==> src/rtl/dpram_fifo_ctrl_pkg.sv <==
// Shared constants for the dual-ported RAM FIFO controller and its arbiter.
package dpram_fifo_ctrl_pkg;

  localparam int DEFAULT_ADDRESS_WIDTH = 11;
  localparam int FIFO_LEVEL_W          = DEFAULT_ADDRESS_WIDTH + 1;

  localparam int REQ_RX   = 0;
  localparam int REQ_HOST = 1;

  // Occupancy needs one bit more than the address so that DEPTH itself fits.
  function automatic int level_width(input int address_width);
    return address_width + 1;
  endfunction

endpackage

==> src/rtl/rr_arb2.sv <==
// Two-input round-robin arbiter; the requester not granted last time wins a tie.
module rr_arb2
  import dpram_fifo_ctrl_pkg::*;
(
  input  logic       clk,
  input  logic       rst,
  input  logic [1:0] req,
  input  logic       advance,
  output logic [1:0] grant
);

  logic last_grant;

  always_comb begin
    grant = 2'b00;
    case (req)
      2'b01:   grant[REQ_RX]   = 1'b1;
      2'b10:   grant[REQ_HOST] = 1'b1;
      2'b11: begin
        if (last_grant) grant[REQ_RX] = 1'b1;
        else            grant[REQ_HOST] = 1'b1;
      end
      default: grant = 2'b00;
    endcase
  end

  // Reset value of 1 lets the RX requester win the first tie.
  always_ff @(posedge clk or posedge rst) begin
    if (rst)          last_grant <= 1'b1;
    else if (advance) last_grant <= grant[REQ_HOST];
  end

endmodule

==> src/rtl/dpram_fifo_ctrl.sv <==
// Circular FIFO controller over an external dual-ported RAM, shared by two
// arbitrated write requesters and drained by one valid/ready consumer.
module dpram_fifo_ctrl
  import dpram_fifo_ctrl_pkg::*;
#(
  parameter int DATA_WIDTH    = 8,
  parameter int ADDRESS_WIDTH = DEFAULT_ADDRESS_WIDTH,
  parameter int AFULL_LEVEL   = (1 << ADDRESS_WIDTH) - 16
) (
  input  logic                     clk,
  input  logic                     rst,
  input  logic                     wr0_valid,
  input  logic [DATA_WIDTH-1:0]    wr0_data,
  output logic                     wr0_ready,
  input  logic                     wr1_valid,
  input  logic [DATA_WIDTH-1:0]    wr1_data,
  output logic                     wr1_ready,
  output logic                     rd_valid,
  output logic [DATA_WIDTH-1:0]    rd_data,
  input  logic                     rd_ready,
  input  logic                     flush,
  output logic [ADDRESS_WIDTH:0]   level,
  output logic                     empty,
  output logic                     full,
  output logic                     almost_full,
  output logic [ADDRESS_WIDTH-1:0] ram_write_address,
  output logic [DATA_WIDTH-1:0]    ram_write_data,
  output logic                     ram_write_enable,
  output logic [ADDRESS_WIDTH-1:0] ram_read_address,
  input  logic [DATA_WIDTH-1:0]    ram_read_data
);

  localparam int LEVEL_W = level_width(ADDRESS_WIDTH);
  localparam logic [LEVEL_W-1:0] DEPTH_L = LEVEL_W'(1) << ADDRESS_WIDTH;
  localparam logic [LEVEL_W-1:0] AFULL_L = LEVEL_W'(AFULL_LEVEL);

  logic [ADDRESS_WIDTH-1:0] wr_ptr;
  logic [ADDRESS_WIDTH-1:0] rd_ptr;
  logic [LEVEL_W-1:0]       count;
  logic [1:0]               grant;
  logic                     wr_accept;
  logic                     rd_accept;

  rr_arb2 u_arb (
    .clk     (clk),
    .rst     (rst),
    .req     ({wr1_valid, wr0_valid}),
    .advance (wr_accept),
    .grant   (grant)
  );

  assign empty       = (count == '0);
  assign full        = (count == DEPTH_L);
  assign almost_full = (count >= AFULL_L);
  assign level       = count;

  // Full is judged on the current count, so a read from a full FIFO frees a
  // slot for writers only from the following cycle.
  assign wr0_ready = grant[REQ_RX]   & ~full & ~flush & ~rst;
  assign wr1_ready = grant[REQ_HOST] & ~full & ~flush & ~rst;
  assign wr_accept = (wr0_valid & wr0_ready) | (wr1_valid & wr1_ready);

  assign ram_write_enable  = wr_accept;
  assign ram_write_address = wr_ptr;
  assign ram_write_data    = grant[REQ_HOST] ? wr1_data : wr0_data;

  assign rd_valid         = ~empty & ~flush;
  assign rd_accept        = rd_valid & rd_ready;
  assign ram_read_address = rd_ptr;
  assign rd_data          = ram_read_data;

  always_ff @(posedge clk or posedge rst) begin
    if (rst) begin
      wr_ptr <= '0;
      rd_ptr <= '0;
      count  <= '0;
    end else if (flush) begin
      wr_ptr <= '0;
      rd_ptr <= '0;
      count  <= '0;
    end else begin
      if (wr_accept) wr_ptr <= wr_ptr + 1'b1;
      if (rd_accept) rd_ptr <= rd_ptr + 1'b1;
      case ({wr_accept, rd_accept})
        2'b10:   count <= count + 1'b1;
        2'b01:   count <= count - 1'b1;
        default: count <= count;
      endcase
    end
  end

endmodule

==> config.mk <==
export PLATFORM = asap7
export DESIGN_NAME = dpram_fifo_ctrl
export DESIGN_NICKNAME = d
export VERILOG_FILES = /design/src/rtl/dpram_fifo_ctrl_pkg.sv /design/src/rtl/rr_arb2.sv /design/src/rtl/dpram_fifo_ctrl.sv
export SDC_FILE = /design/constraint.sdc
export NUM_CORES = 1
export LEC_CHECK = 0
export ABC_AREA = 1
export BUFFER_PORTS_ARGS = -buffer_cell BUFx4_ASAP7_75t_R
export CORE_MARGIN = 1
export CORE_UTILIZATION = 40
export CORNER = BC
export DETAILED_ROUTE_END_ITERATION = 6
export GPL_TIMING_DRIVEN = 0
export HOLD_SLACK_MARGIN = 3.0
export MAX_ROUTING_LAYER = M5
export SKIP_CTS_REPAIR_TIMING = 1
export SLEW_MARGIN = 10
export SYNTH_ARGS = -nofsm -noshare
export SYNTH_HDL_FRONTEND = slang
export SYNTH_HIERARCHICAL = 1
export SYNTH_MINIMUM_KEEP_SIZE = 0
export SYNTH_SLANG_ARGS = --single-unit
==> constraint.sdc <==
# times in ps, capacitances in fF
create_clock -name clk -period 520 [get_ports clk]
set_clock_uncertainty 15 [all_clocks]
set_input_delay 52 -clock clk [delete_from_list [all_inputs] [get_ports clk]]
set_output_delay 52 -clock clk [all_outputs]
set_load 2 [all_outputs]
Word level (Yosys, flattened, before mapping)
Index checks and enable logic that the tools add are counted.
{ "word_totals": {"reg_bits": 35, "output_inout_bits": 57} }
{ "classes": {"n_addsub": 4, "n_lt_le_gt_ge": 1, "n_eq_ne": 6, "mux": 11, "n_bitwise": 15, "reduce_logical": 4} }
{ "ops": {"columns": ["cell", "count"], "rows": [
  ["$mux W11", 4],
  ["$pmux W12 S2", 1],
  ["$add A11 B1 Y11 const B", 2],
  ["$add A12 B1 Y12 const B", 1],
  ["$eq A12 B12 Y1 const B", 1],
  ["$ge A12 B11 Y1 const B", 1],
  ["$logic_not A12 Y1", 1],
  ["$mux W12", 1],
  ["$sub A12 B1 Y12 const B", 1],
  ["$and A1 B1 Y1", 10],
  ["$mux W8", 1],
  ["$eq A2 B2 Y1 const B", 3],
  ["$eq A2 B1 Y1 const B", 2],
  ["$not A1 Y1", 4],
  ["$pmux W1 S2", 2],
  ["$reduce_bool A2 Y1", 2],
  ["$reduce_bool A3 Y1", 1],
  ["$mux W1", 2],
  ["$or A1 B1 Y1", 1]
]} }

Longest topological paths before layout
Gate-level depths: netlist of run 1.
{ "depth": {"word_depth": 10, "depth_mapped": 17} }

Modules after synthesis
The synthesis of run 1 kept the hierarchy.
{ "by_module_without_submodules": {"columns": ["mod", "instances", "cells_per_inst", "area_each_um2", "seq_area_each_um2"], "rows": [
  ["dpram_fifo_ctrl", 1, 312, 38.739, 12.889],
  ["rr_arb2", 1, 10, 1.079, 0.379]
]} }

Least setup slack after synthesis of run 1
OpenSTA, ideal clock, no wires.
{ "synth_timing": {"path_type": "input to register", "startpoint": "in rst", "endpoint": "reg count[10] (netlist: level[10])", "setup_time_ps": 15.0, "arrival_ps": 349.6, "t_required_ps": 490.0, "path_slack_ps": 140.3, "path_stages": 14, "path_buffers": 1, "path_cell_list": "INVx1 AND3x1 OAI21x1 OAI22x1 BUFx6f NOR2x1 FAx1 INVx1 NAND3x1 NOR2x1 AOI21x1 OAI21x1 AND2x2 OAI21x1"} }
{ "synth_via": {"elab_chain_len": 7, "word_cells_on_any_way": 11} }
{ "synth_rtl": {"columns": ["element", "line_no", "source"], "rows": [
  ["start: declaration", "dpram_fifo_ctrl.sv:11", "input logic rst,"],
  ["$not A1 Y1 (*)", "dpram_fifo_ctrl.sv:59, dpram_fifo_ctrl.sv:60", null],
  ["$and A1 B1 Y1, on equally long branches", "dpram_fifo_ctrl.sv:59, dpram_fifo_ctrl.sv:60", null],
  ["$and A1 B1 Y1", "dpram_fifo_ctrl.sv:61", "assign wr_accept = (wr0_valid & wr0_ready) | (wr1_valid & wr1_ready);"],
  ["$or A1 B1 Y1 (*)", "dpram_fifo_ctrl.sv:61", null],
  ["net ram_write_enable", "dpram_fifo_ctrl.sv:28", "output logic ram_write_enable,"],
  ["$eq A2 B1 Y1 / $eq A2 B2 Y1 (equally long branches)", "dpram_fifo_ctrl.sv:84", "case ({wr_accept, rd_accept})"],
  ["$pmux W12 S2", "dpram_fifo_ctrl.sv:84", null],
  ["$mux W12", "dpram_fifo_ctrl.sv:77", "end else if (flush) begin"],
  ["end signal: assignment", "dpram_fifo_ctrl.sv:85", "2'b10: count <= count + 1'b1;"],
  ["end signal: assignment", "dpram_fifo_ctrl.sv:86", "2'b01: count <= count - 1'b1;"],
  ["end signal: assignment", "dpram_fifo_ctrl.sv:87", "default: count <= count;"],
  ["end: declaration", "dpram_fifo_ctrl.sv:39", "logic [LEVEL_W-1:0] count;"]
]} }
Mark *: on every way through the listed nets, which the timed path passes. The rest lies on a longest branch.
A chain may end at the register's enable or synchronous reset.

Worst setup path after layout of run 1
{ "layout_timing": {"startpoint": "in rst", "endpoint": "reg count[10] (netlist: level[10])"} }
{ "layout_via": {"elab_chain_len": 7, "word_cells_on_any_way": 11} }
{ "layout_rtl": {"columns": ["element", "line_no"], "rows": [
  ["$not A1 Y1 (*)", "dpram_fifo_ctrl.sv:59, dpram_fifo_ctrl.sv:60"],
  ["$and A1 B1 Y1, on equally long branches", "dpram_fifo_ctrl.sv:59, dpram_fifo_ctrl.sv:60"],
  ["$and A1 B1 Y1", "dpram_fifo_ctrl.sv:61"],
  ["$or A1 B1 Y1 (*)", "dpram_fifo_ctrl.sv:61"],
  ["$eq A2 B1 Y1 / $eq A2 B2 Y1 (equally long branches)", "dpram_fifo_ctrl.sv:84"],
  ["$pmux W12 S2", "dpram_fifo_ctrl.sv:84"],
  ["$mux W12", "dpram_fifo_ctrl.sv:77"]
]} }
Every way passes the cells marked *; elsewhere a longest branch is shown, timed or not.

==> results.tsv, run 1 <==
stage	metric	value	unit
floorplanning	std_cell_rows	36	
timing	fmax	2.45	GHz
global_routing	overflow	0	
timing	setup_tns	0	ps
critical_path	cp-end-kind	register	
critical_path	cp.depth	16	
power	p_seq_frac	0.229	
flow_run	drv_cap	0	
floorplanning	die_h	12.0	um
critical_path	worstPathMaxFanout	36	
final_layout	drive_gt1_frac	0.367	
timing	worstMarginPinSlew	229	ps
clock_network	clk_pin_slew	27	ps
clock_network	clkLatencyLatePin	40	ps
critical_path	start_kind	input port	
timing	rsz0062_at_grt	false	
critical_path	cp-endpoint	level[10]	
floorplanning	pin_count	87	
final_layout	diodes	0	
final_layout	final_cell_mix	78 x BUFx4, 54 x INVx1, 35 x DFFASRHQNx1, 35 x TIEHIx1, 32 x NAND2x1	
synthesis	yosysWarnings	33	
clock_network	cts_buffer_depth	2	
route	drt_iter0_drc	41	
synthesis	yosysUniqueCellTypes	37	
route	wl_m3	383	um
route	dr_wl_m4	52	um
critical_path	critPathSlowestCell	INVx1	
power	intPower	273	uW
route	detail_route.wl_per_cell	1.69	um
critical_path	crit_type	in -> reg	
global_routing	grt_pass1_vias	2877	
critical_path	critPathMostFrequentCell	OAI21x1	
place	hpwl	692	um
power	pwr_density_cell	10300	nW/um^2
floorplanning	fp.dieArea	143	um^2
global_routing	grt_pass1_wl	1.42	mm
power	p_clk_frac	0.111	
critical_path	reg2reg_depth	15	
critical_path	critPathBufInv	5	
final_layout	multi_input_area	22.4	um^2
final_layout	nNetsFinal	472	
floorplanning	die_width	12.0	um
timing	final_max_slew_viol_count	0	
critical_path	rrSetupSlack	174	ps
power	ir_drop	0.00319	V
critical_path	cp_slowest_stage_delay	87	ps
timing	holdWs	7.42	ps
place	routabilityCongestion	0.586	
synthesis	syn_inst	322	
route	routed_wl	870	um
global_routing	grt_max_degree	37	
synthesis	synthArstFlopShare	1.00	
power	power_frac_comb	0.660	
critical_path	cp_top_family	buffers and inverters	
floorplanning	initial_core_util	0.412	
synthesis	syn-cell-area	39.8	um^2
clock_network	htree_levels	2	
global_routing	grt_use_total	0.0972	
critical_path	crit_chain	BUFx2 -> BUFx4 -> INVx1 -> AND3x1 -> OAI21x1 -> OAI22x1 -> BUFx6f -> NOR2x1 -> FAx1 -> INVx1 -> NAND3x1 -> NOR2x1 -> AOI21x1 -> OAI21x1 -> AND2x2 -> OAI21x1	
critical_path	r2r-start	level[6]	
final_layout	areaGrowthSynthToFinish	30.7	%
route	dr.pass1.iters	3	
power	leakage	0.0285	uW
synthesis	ys_seq_area_frac	0.333	
timing	report.final.setup_viol	0	
clock_network	cts.sinks	35	
power	power.share.switching	0.492	
final_layout	layout_commonest_cell	BUFx4	
place	io_buffer_count	78	
route	vias	3045	
critical_path	cp.arrival	420	ps
final_layout	seqCellArea	13.3	um^2
synthesis	ys_seq_elements	35	
critical_path	worstPathRequired	532	ps
synthesis	syn_avg_cell_area	0.124	um^2
route	avgViaCountPerCell	5.92	
run_status	status	complete, no violations	
route	drt-m2-wl	407	um
timing	min_period	408	ps
power	p_sw	265	uW
hold_path	hold_class	in -> async	
clock_network	root_buffer	BUFx2	
timing	relSlewSlack	0.283	
clock_network	cts_tree	done	
synthesis	synthFlopType	DFFASRHQNx1	
timing	hold_viol	0	
final_layout	fillers	590	
route	drc	0	
critical_path	rr_endpoint	level[10]	
floorplanning	core-area	96.6	um^2
critical_path	setup.worst_path.start	rst	
clock_network	cts_made_buffers	5	
route	ant_nets	0	
timing	post-route-period-util	0.785	
state kept, by name, summed over array words and instances, names as in the netlist:
register / cells
ram_read_address: 11
level: 12
ram_write_address: 11
u_arb/last_grant: 1
cells in the mapped netlist (2+ instances only):
cell         instances  area, um^2
AND2x2              18        1.57
AND3x1              19        1.66
AND4x1               2       0.204
AO21x1              23        2.01
AO32x1               2       0.233
AOI21x1              7       0.816
BUFx2               12       0.875
BUFx6f               2       0.292
DFFASRHQNx1         35        13.3
INVx1               54        2.36
INVx2                5       0.292
NAND2x1             32        2.80
NAND2x2              4       0.583
NAND3x1              6       0.962
NOR2x1              28        2.45
NOR2x2               9        1.31
OA21x2               9       0.919
OAI21x1             22        2.57
OAI22x1              4       0.583
OR4x1                2       0.204
OR5x1                2       0.233
TIEHIx1              2      0.0875
XOR2x1               3       0.525
XOR2x2               7        1.12
power by group through the flow:
| stage | registers, uW | logic [uW] | clock network (uW) |
|---|---|---|---|
| after floorplan | 122 | 280 | 0 |
| final | 123 | 355 | 59.7 |
| after global routing | 125 | 373 | 64.1 |
| after detailed placement | 126 | 357 | 0 |
| after CTS | 123 | 357 | 61.2 |
| after global placement | 125 | 355 | 0 |
worst min path at each step:
stage / startpoint / to / slack, ps / depth (start not counted)
2_1_floorplan: rst / u_arb/last_grant / 21 / 1
3_3_place_gp: ram_read_address[0] / ram_read_address[0] / 32 / 1
3_5_place_dp: ram_read_address[0] / ram_read_address[0] / 33 / 1
4_1_cts: rst / u_arb/last_grant / -5 / 2
5_1_grt: rst / u_arb/last_grant / 6 / 3
6_report: rst / u_arb/last_grant / 7 / 3
worst register-to-register path: cells and delay by family (launching register included):
| family | cells | stage delay [ps] |
|---|---|---|
| fa+ha+maj | 1 | 27 |
| buf+inv | 2 | 33 |
| compound gates | 5 | 71 |
| flops | 1 | 65 |
| simple gates | 7 | 122 |
area by class of cell:
| type | instances | share of cell area |
|---|---|---|
| Tap cell | 72 | 0.0403 |
| Clock buffer | 5 | 0.00700 |
| Sequential cell | 35 | 0.255 |
| Tie cell | 35 | 0.0294 |
| Clock inverter | 3 | 0.00560 |
| Inverter | 60 | 0.0527 |
| Timing Repair Buffer | 79 | 0.154 |
| Buffer | 16 | 0.0263 |
| Multi-Input combinational cell | 209 | 0.429 |
through the flow:
stage | setup slack [ps] | power, uW | std cells | util | instance area, um^2
2_1_floorplan | 140 | 403 | 355 | - | 41.3
3_3_place_gp | 82.9 | 480 | 505 | 0.531 | 51.3
3_5_place_dp | 81.9 | 482 | 505 | 0.531 | 51.3
4_1_cts | 122 | 542 | 513 | 0.538 | 52.0
5_1_grt | 89.9 | 562 | 514 | 0.539 | 52.1
6_report | 112 | 538 | 514 | 0.539 | 52.1
metal layers:
| metal | vias up | track usage | share of wire |
|---|---|---|---|
| M1 | 1207 | - | - |
| M2 | 1670 | 0.193 | 0.47 |
| M3 | 135 | 0.137 | 0.44 |
| M4 | 33 | 0.0166 | 0.060 |
| M5 | 0 | 0.0202 | 0.029 |
| M6 | 0 | - | 0 |
| M7 | - | - | 0 |
cell families after synthesis:
group / count (synthesis) / synth area share
simple gates: 127 / 0.322
buf+inv: 76 / 0.103
compound gates: 70 / 0.189
flops: 35 / 0.333
xor+xnor: 11 / 0.0454
other cells: 2 / 0.00220
fa+ha+maj: 1 / 0.00513
Note: power is estimated with default switching activity, not from simulation.
==> inputs of run 2 (changes only) <==
- ABC_AREA: 1 -> 0
- clock period: 520 -> 420 ps (I/O delays scaled with it)
==> results.tsv, run 2 <==
stage	metric	value	unit	change
timing	rsz0062_at_grt	false		
final_layout	multi_input_area	22.2	um^2	-0.46%
critical_path	rr_endpoint	level[10]		
hold_path	hold_class	in -> async		
clock_network	cts_tree	done		
timing	hold_viol	0		unchanged
timing	relSlewSlack	0.303		+0.0200
floorplanning	core-area	97.1	um^2	+0.54%
final_layout	layout_commonest_cell	BUFx4		
synthesis	ys_seq_elements	35		unchanged
clock_network	cts_buffer_depth	2		unchanged
route	avgViaCountPerCell	6.49		+9.6%
critical_path	r2r-start	level[5]		
floorplanning	pin_count	87		unchanged
critical_path	critPathSlowestCell	DFFASRHQNx1		
critical_path	cp_slowest_stage_delay	46	ps	-41 ps
synthesis	ys_seq_area_frac	0.330		-0.00314
route	detail_route.wl_per_cell	1.92	um	+13%
clock_network	cts_made_buffers	5		unchanged
timing	min_period	385	ps	
place	hpwl	758	um	+9.6%
floorplanning	initial_core_util	0.414		+0.00167
floorplanning	std_cell_rows	36		unchanged
critical_path	cp-end-kind	register		
clock_network	root_buffer	BUFx2		
critical_path	crit_chain	BUFx6f -> AND4x2 -> AND5x2 -> OR2x6 -> NAND2x1 -> INVx2 -> BUFx6f -> FAx1 -> BUFx2 -> OR4x1 -> OA21x2 -> OR5x1 -> NAND2x1 -> AO22x1		
critical_path	cp.arrival	398	ps	-22 ps
place	routabilityCongestion	0.630		+7.6%
global_routing	overflow	0		unchanged
place	io_buffer_count	78		unchanged
clock_network	cts.sinks	35		unchanged
synthesis	synthFlopType	DFFASRHQNx1		
timing	setup_tns	0	ps	unchanged
final_layout	largest_reg_flops	12		unchanged
final_layout	drive_gt1_frac	0.416		+0.0498
final_layout	nNetsFinal	472		unchanged
synthesis	synth_area_leaders	DFFASRHQNx1 33%, AND2x2 5.7%, INVx1 4.5%, NAND2x1 4.1%, OAI21x1 4.1%		
timing	final_max_slew_viol_count	0		unchanged
route	routed_wl	985	um	+13%
power	ir_drop	0.00327	V	+2.7%
synthesis	synth_top_cell_by_area	DFFASRHQNx1		
critical_path	worstPathMaxFanout	10		-72%
final_layout	areaGrowthSynthToFinish	30.8	%	about the same
critical_path	start_kind	register		
synthesis	synth_commonest_cells	41 x INVx1, 35 x DFFASRHQNx1, 26 x AND2x2, 21 x BUFx2, 19 x NAND2x1		
global_routing	grt_pass1_wl	1.53	mm	+7.4%
timing	report.final.setup_viol	0		unchanged
clock_network	htree_levels	2		unchanged
power	leakage	0.0299	uW	+4.7%
power	power	552	uW	+2.6%
global_routing	grt_pass1_vias	3030		+5.3%
critical_path	rrSetupSlack	35	ps	-139 ps
synthesis	yosysUniqueCellTypes	41		+11%
critical_path	reg2reg_depth	14		-1
timing	fmax	2.60	GHz	
synthesis	synthArstFlopShare	1.00		unchanged
global_routing	grt_max_degree	35		-5.4%
synthesis	syn_avg_cell_area	0.125	um^2	+1.3%
critical_path	setup.worst_path.start	level[5]		
synthesis	yosysMostFrequentCell	INVx1		
route	dr.pass1.iters	4		+1
power	pwr_density_cell	10500	nW/um^2	+1.6%
critical_path	worstPathRequired	433	ps	-99 ps
clock_network	clkLatencyLatePin	41	ps	about the same
floorplanning	die_width	12.0	um	+0.39%
critical_path	crit_type	reg -> reg		
final_layout	diodes	0		unchanged
route	drt_iter0_drc	45		+9.8%
synthesis	syn-cell-area	40.2	um^2	+0.95%
synthesis	yosysWarnings	33		unchanged
timing	worstMarginPinSlew	223	ps	-6.40 ps
global_routing	grt_use_total	0.106		+0.00862
timing	post-route-period-util	0.916		
clock_network	clk_pin_slew	28	ps	about the same
floorplanning	die_h	12.0	um	+0.39%
synthesis	yosys.area.top_type_share	0.330		-0.00314
route	ant_nets	0		unchanged
synthesis	syn_inst	321		-0.31%
flow_run	drv_cap	0		unchanged
final_layout	utilization	0.541		+0.00249
route	vias	3337		+9.6%
final_layout	final_cell_mix	78 x BUFx4, 41 x INVx1, 35 x DFFASRHQNx1, 35 x TIEHIx1, 28 x BUFx2		
final_layout	fillers	571		-3.2%
run_status	status	complete, no violations		
route	drc	0		unchanged
floorplanning	fp.dieArea	145	um^2	+0.79%
final_layout	seqCellArea	13.3	um^2	unchanged
==> run 2: worst max-delay path, delay by kind of cell (launching register included) <==
family,cells,cell delay (ps)
AO/OA/AOI/OAI,2,34
adder cells (fa/ha/maj),1,13
buffers and inverters,4,73
flip-flops,1,46
AND/OR/NAND/NOR,7,182
==> run 2: cell type report <==
type	count	area share
plain buffers	29	0.0480
repair buffers	80	0.154
well taps	72	0.0399
inverters	45	0.0394
multi-input cells	210	0.423
tie cells	35	0.0291
clock inverters	2	0.00361
flip-flops and latches	35	0.252
clock buffers	6	0.0103
==> run 2: how the worst max path moves through the flow <==
| stage | end | slack [ps] |
|---|---|---|
| finish | level[10] | 35 |
| global route | level[10] | 23 |
| CTS | level[10] | 37 |
| detailed placement | level[10] | 29 |
| global placement | level[10] | 29 |
| floorplan | level[10] | 63 |
==> run 2: logic make-up after synthesis <==
family / share of synthesized area
DFF: 0.330
and+or+nand+nor: 0.307
AOI/OAI and AO/OA: 0.205
xor gates and xnor gates: 0.0366
adders and majority gates: 0.00508
buffers and inverters: 0.114
other: 0.00218
==> run 2: power breakdown <==
part / internal [uW] / total, uW / leakage, uW / switching, uW
clock: 30.6 / 80.8 / 0.000516 / 50.2
combinational: 165 / 350 / 0.0258 / 184
sequential: 106 / 121 / 0.00358 / 15.7
total: 301 / 552 / 0.0299 / 250
==> run 2: stage by stage <==
stage | hold WS [ps] | setup slack, ps | std cells | area, um^2
6_report | 11.3 | 35.3 | 514 | 52.6
5_1_grt | 10.7 | 22.8 | 514 | 52.6
4_1_cts | -14.7 | 37.3 | 512 | 52.4
3_5_place_dp | 34.3 | 28.6 | 504 | 51.7
3_3_place_gp | 33.9 | 29.0 | 504 | 51.7
2_1_floorplan | 11.2 | 63.5 | 354 | 41.6
==> run 2: per-layer routing <==
metal,vias up,routed length (um),part of all wire,GRT usage
M7,-,0,0,-
M6,0,0,0,-
M5,0,38,0.039,0.0275
M4,38,88,0.089,0.0157
M3,204,439,0.45,0.149
M2,1807,418,0.42,0.207
M1,1288,-,-,-
==> inputs of run 3 (changes only) <==
- PLACE_DENSITY_LB_ADDON: unset -> 0.05
==> results.tsv, run 3 (synthesis results as in run 2) <==
stage	metric	value	unit	change
timing	post-route-period-util	0.918		+0.00192
place	routabilityCongestion	0.611		-3.1%
critical_path	cp_top_family	simple AND/OR/NAND/NOR gates		
place	hpwl	736	um	-3.0%
route	drt-m2-wl	420	um	+0.48%
timing	setup_slack	34.5	ps	-0.808 ps
critical_path	critPathSlowestCell	DFFASRHQNx1		
route	routed_wl	942	um	-4.4%
timing	final_max_slew_viol_count	0		unchanged
critical_path	cp_slowest_stage_delay	46	ps	about the same
clock_network	clk_pin_slew	26	ps	-2 ps
floorplanning	initial_core_util	0.414		unchanged
route	ant_nets	0		unchanged
route	dr.pass1.iters	4		unchanged
final_layout	nNetsFinal	472		unchanged
timing	hold_viol	0		unchanged
route	avgViaCountPerCell	6.56		+1.1%
place	place_area	51.7	um^2	unchanged
floorplanning	fp.dieArea	145	um^2	unchanged
route	vias	3373		+1.1%
final_layout	fillers	582		+1.9%
clock_network	cts_made_buffers	5		unchanged
critical_path	worstPathRequired	432	ps	about the same
timing	setup_tns	0	ps	unchanged
hold_path	hold_class	in -> async		
critical_path	worstPathMaxFanout	10		unchanged
flow_run	drv_cap	0		unchanged
final_layout	utilization	0.541		unchanged
clock_network	cts.sinks	35		unchanged
floorplanning	pin_count	87		unchanged
critical_path	rrSetupSlack	34	ps	about the same
final_layout	layout_commonest_cell	BUFx4		
place	io_buffer_count	78		unchanged
final_layout	largest_reg_flops	12		unchanged
critical_path	critPathMostFrequentCell	NAND2x1		
place	dp_slack	27.7	ps	-0.899 ps
route	drc	0		unchanged
timing	report.final.setup_viol	0		unchanged
critical_path	cp.arrival	397	ps	about the same
final_layout	final_cell_mix	78 x BUFx4, 41 x INVx1, 35 x DFFASRHQNx1, 35 x TIEHIx1, 28 x BUFx2		
final_layout	diodes	0		unchanged
critical_path	r2r-start	level[4]		
timing	relSlewSlack	0.334		+0.0312
clock_network	root_buffer	BUFx2		
floorplanning	std_cell_rows	36		unchanged
timing	fmax	2.59	GHz	-0.21%
global_routing	overflow	0		unchanged
global_routing	grt_pass1_wl	1.52	mm	-0.52%
critical_path	critPathBufInv	4		unchanged
clock_network	htree_levels	2		unchanged
critical_path	crit_type	reg -> reg		
final_layout	areaGrowthSynthToFinish	30.8	%	unchanged
critical_path	crit_chain	BUFx4f -> AND4x2 -> AND5x2 -> OR2x6 -> NAND2x1 -> INVx2 -> BUFx6f -> FAx1 -> BUFx2 -> OR4x1 -> OA21x2 -> OR5x1 -> NAND2x1 -> AO22x1		
run_status	status	complete, no violations		
timing	worstMarginPinSlew	213	ps	-10.0 ps
power	leakage	0.0299	uW	unchanged
global_routing	grt_pass1_vias	3059		+0.96%
floorplanning	die_width	12.0	um	unchanged
floorplanning	die_h	12.0	um	unchanged
critical_path	rr_endpoint	level[10]		
route	drt_iter0_drc	54		+20%
route	detail_route.wl_per_cell	1.83	um	-4.4%
clock_network	clkLatencyLatePin	40	ps	about the same
global_routing	grt_max_degree	35		unchanged
critical_path	reg2reg_depth	14		unchanged
floorplanning	core-area	97.1	um^2	unchanged
route	dr_wl_m4	76	um	-14%
clock_network	cts_tree	done		
final_layout	drive_gt1_frac	0.416		unchanged
global_routing	grt_use_total	0.104		-0.00231
clock_network	cts_buffer_depth	2		unchanged
power	pwr_density_cell	10400	nW/um^2	-0.53%
critical_path	cp-end-kind	register		
power	ir_drop	0.00279	V	-15%
final_layout	fin_area	52.6	um^2	unchanged
timing	rsz0062_at_grt	false		
timing	min_period	386	ps	+0.808 ps
critical_path	start_kind	register		
route	wl_m3	416	um	-5.2%
run 3: power by group:
group | switching, uW | internal, uW | total, uW
Clock | 47.3 | 30.5 | 77.8
Combinational | 184 | 165 | 349
Sequential | 15.9 | 106 | 122
run 3: area by class of cell:
cell class	instances	area, um^2	share of cell area
Clock inverter	2	0.190	0.00361
Inverter	45	2.07	0.0394
Tap cell	72	2.10	0.0399
Timing Repair Buffer	80	8.11	0.154
Tie cell	35	1.53	0.0291
Sequential cell	35	13.3	0.252
Multi-Input combinational cell	210	22.2	0.423
Buffer	29	2.52	0.0480
Clock buffer	6	0.539	0.0103
run 3: metal layers:
layer / GRT usage / vias to the layer above / part of all wire
M1: - / 1287 / -
M2: 0.204 / 1849 / 0.45
M3: 0.146 / 200 / 0.44
M4: 0.0174 / 37 / 0.081
M5: 0.0213 / 0 / 0.031
M6: - / 0 / 0
M7: - / - / 0
run 3: worst max path at each step:
stage / from / end / slack [ps] / depth (start not counted)
finish: level[4] / level[10] / 34 / 14
CTS: level[4] / level[10] / 37 / 14
global route: level[5] / level[10] / 24 / 14
detailed placement: wr0_valid / level[10] / 28 / 17
global placement: wr0_valid / level[10] / 29 / 17
floorplan: level[5] / level[10] / 63 / 14
run 3: tightest hold or removal path, cell delays in order:
cell and delay (ps):
BUFx2 11, BUFx4 19, BUFx2 14, INVx1 6
run 3: through the flow:
stage	hold WS, ps	std cells	power (uW)
finish	12.4	514	549
floorplan	11.2	354	388
global route	10.9	514	570
global placement	33.3	504	471
detailed placement	34.1	504	472
CTS	-13.3	512	550
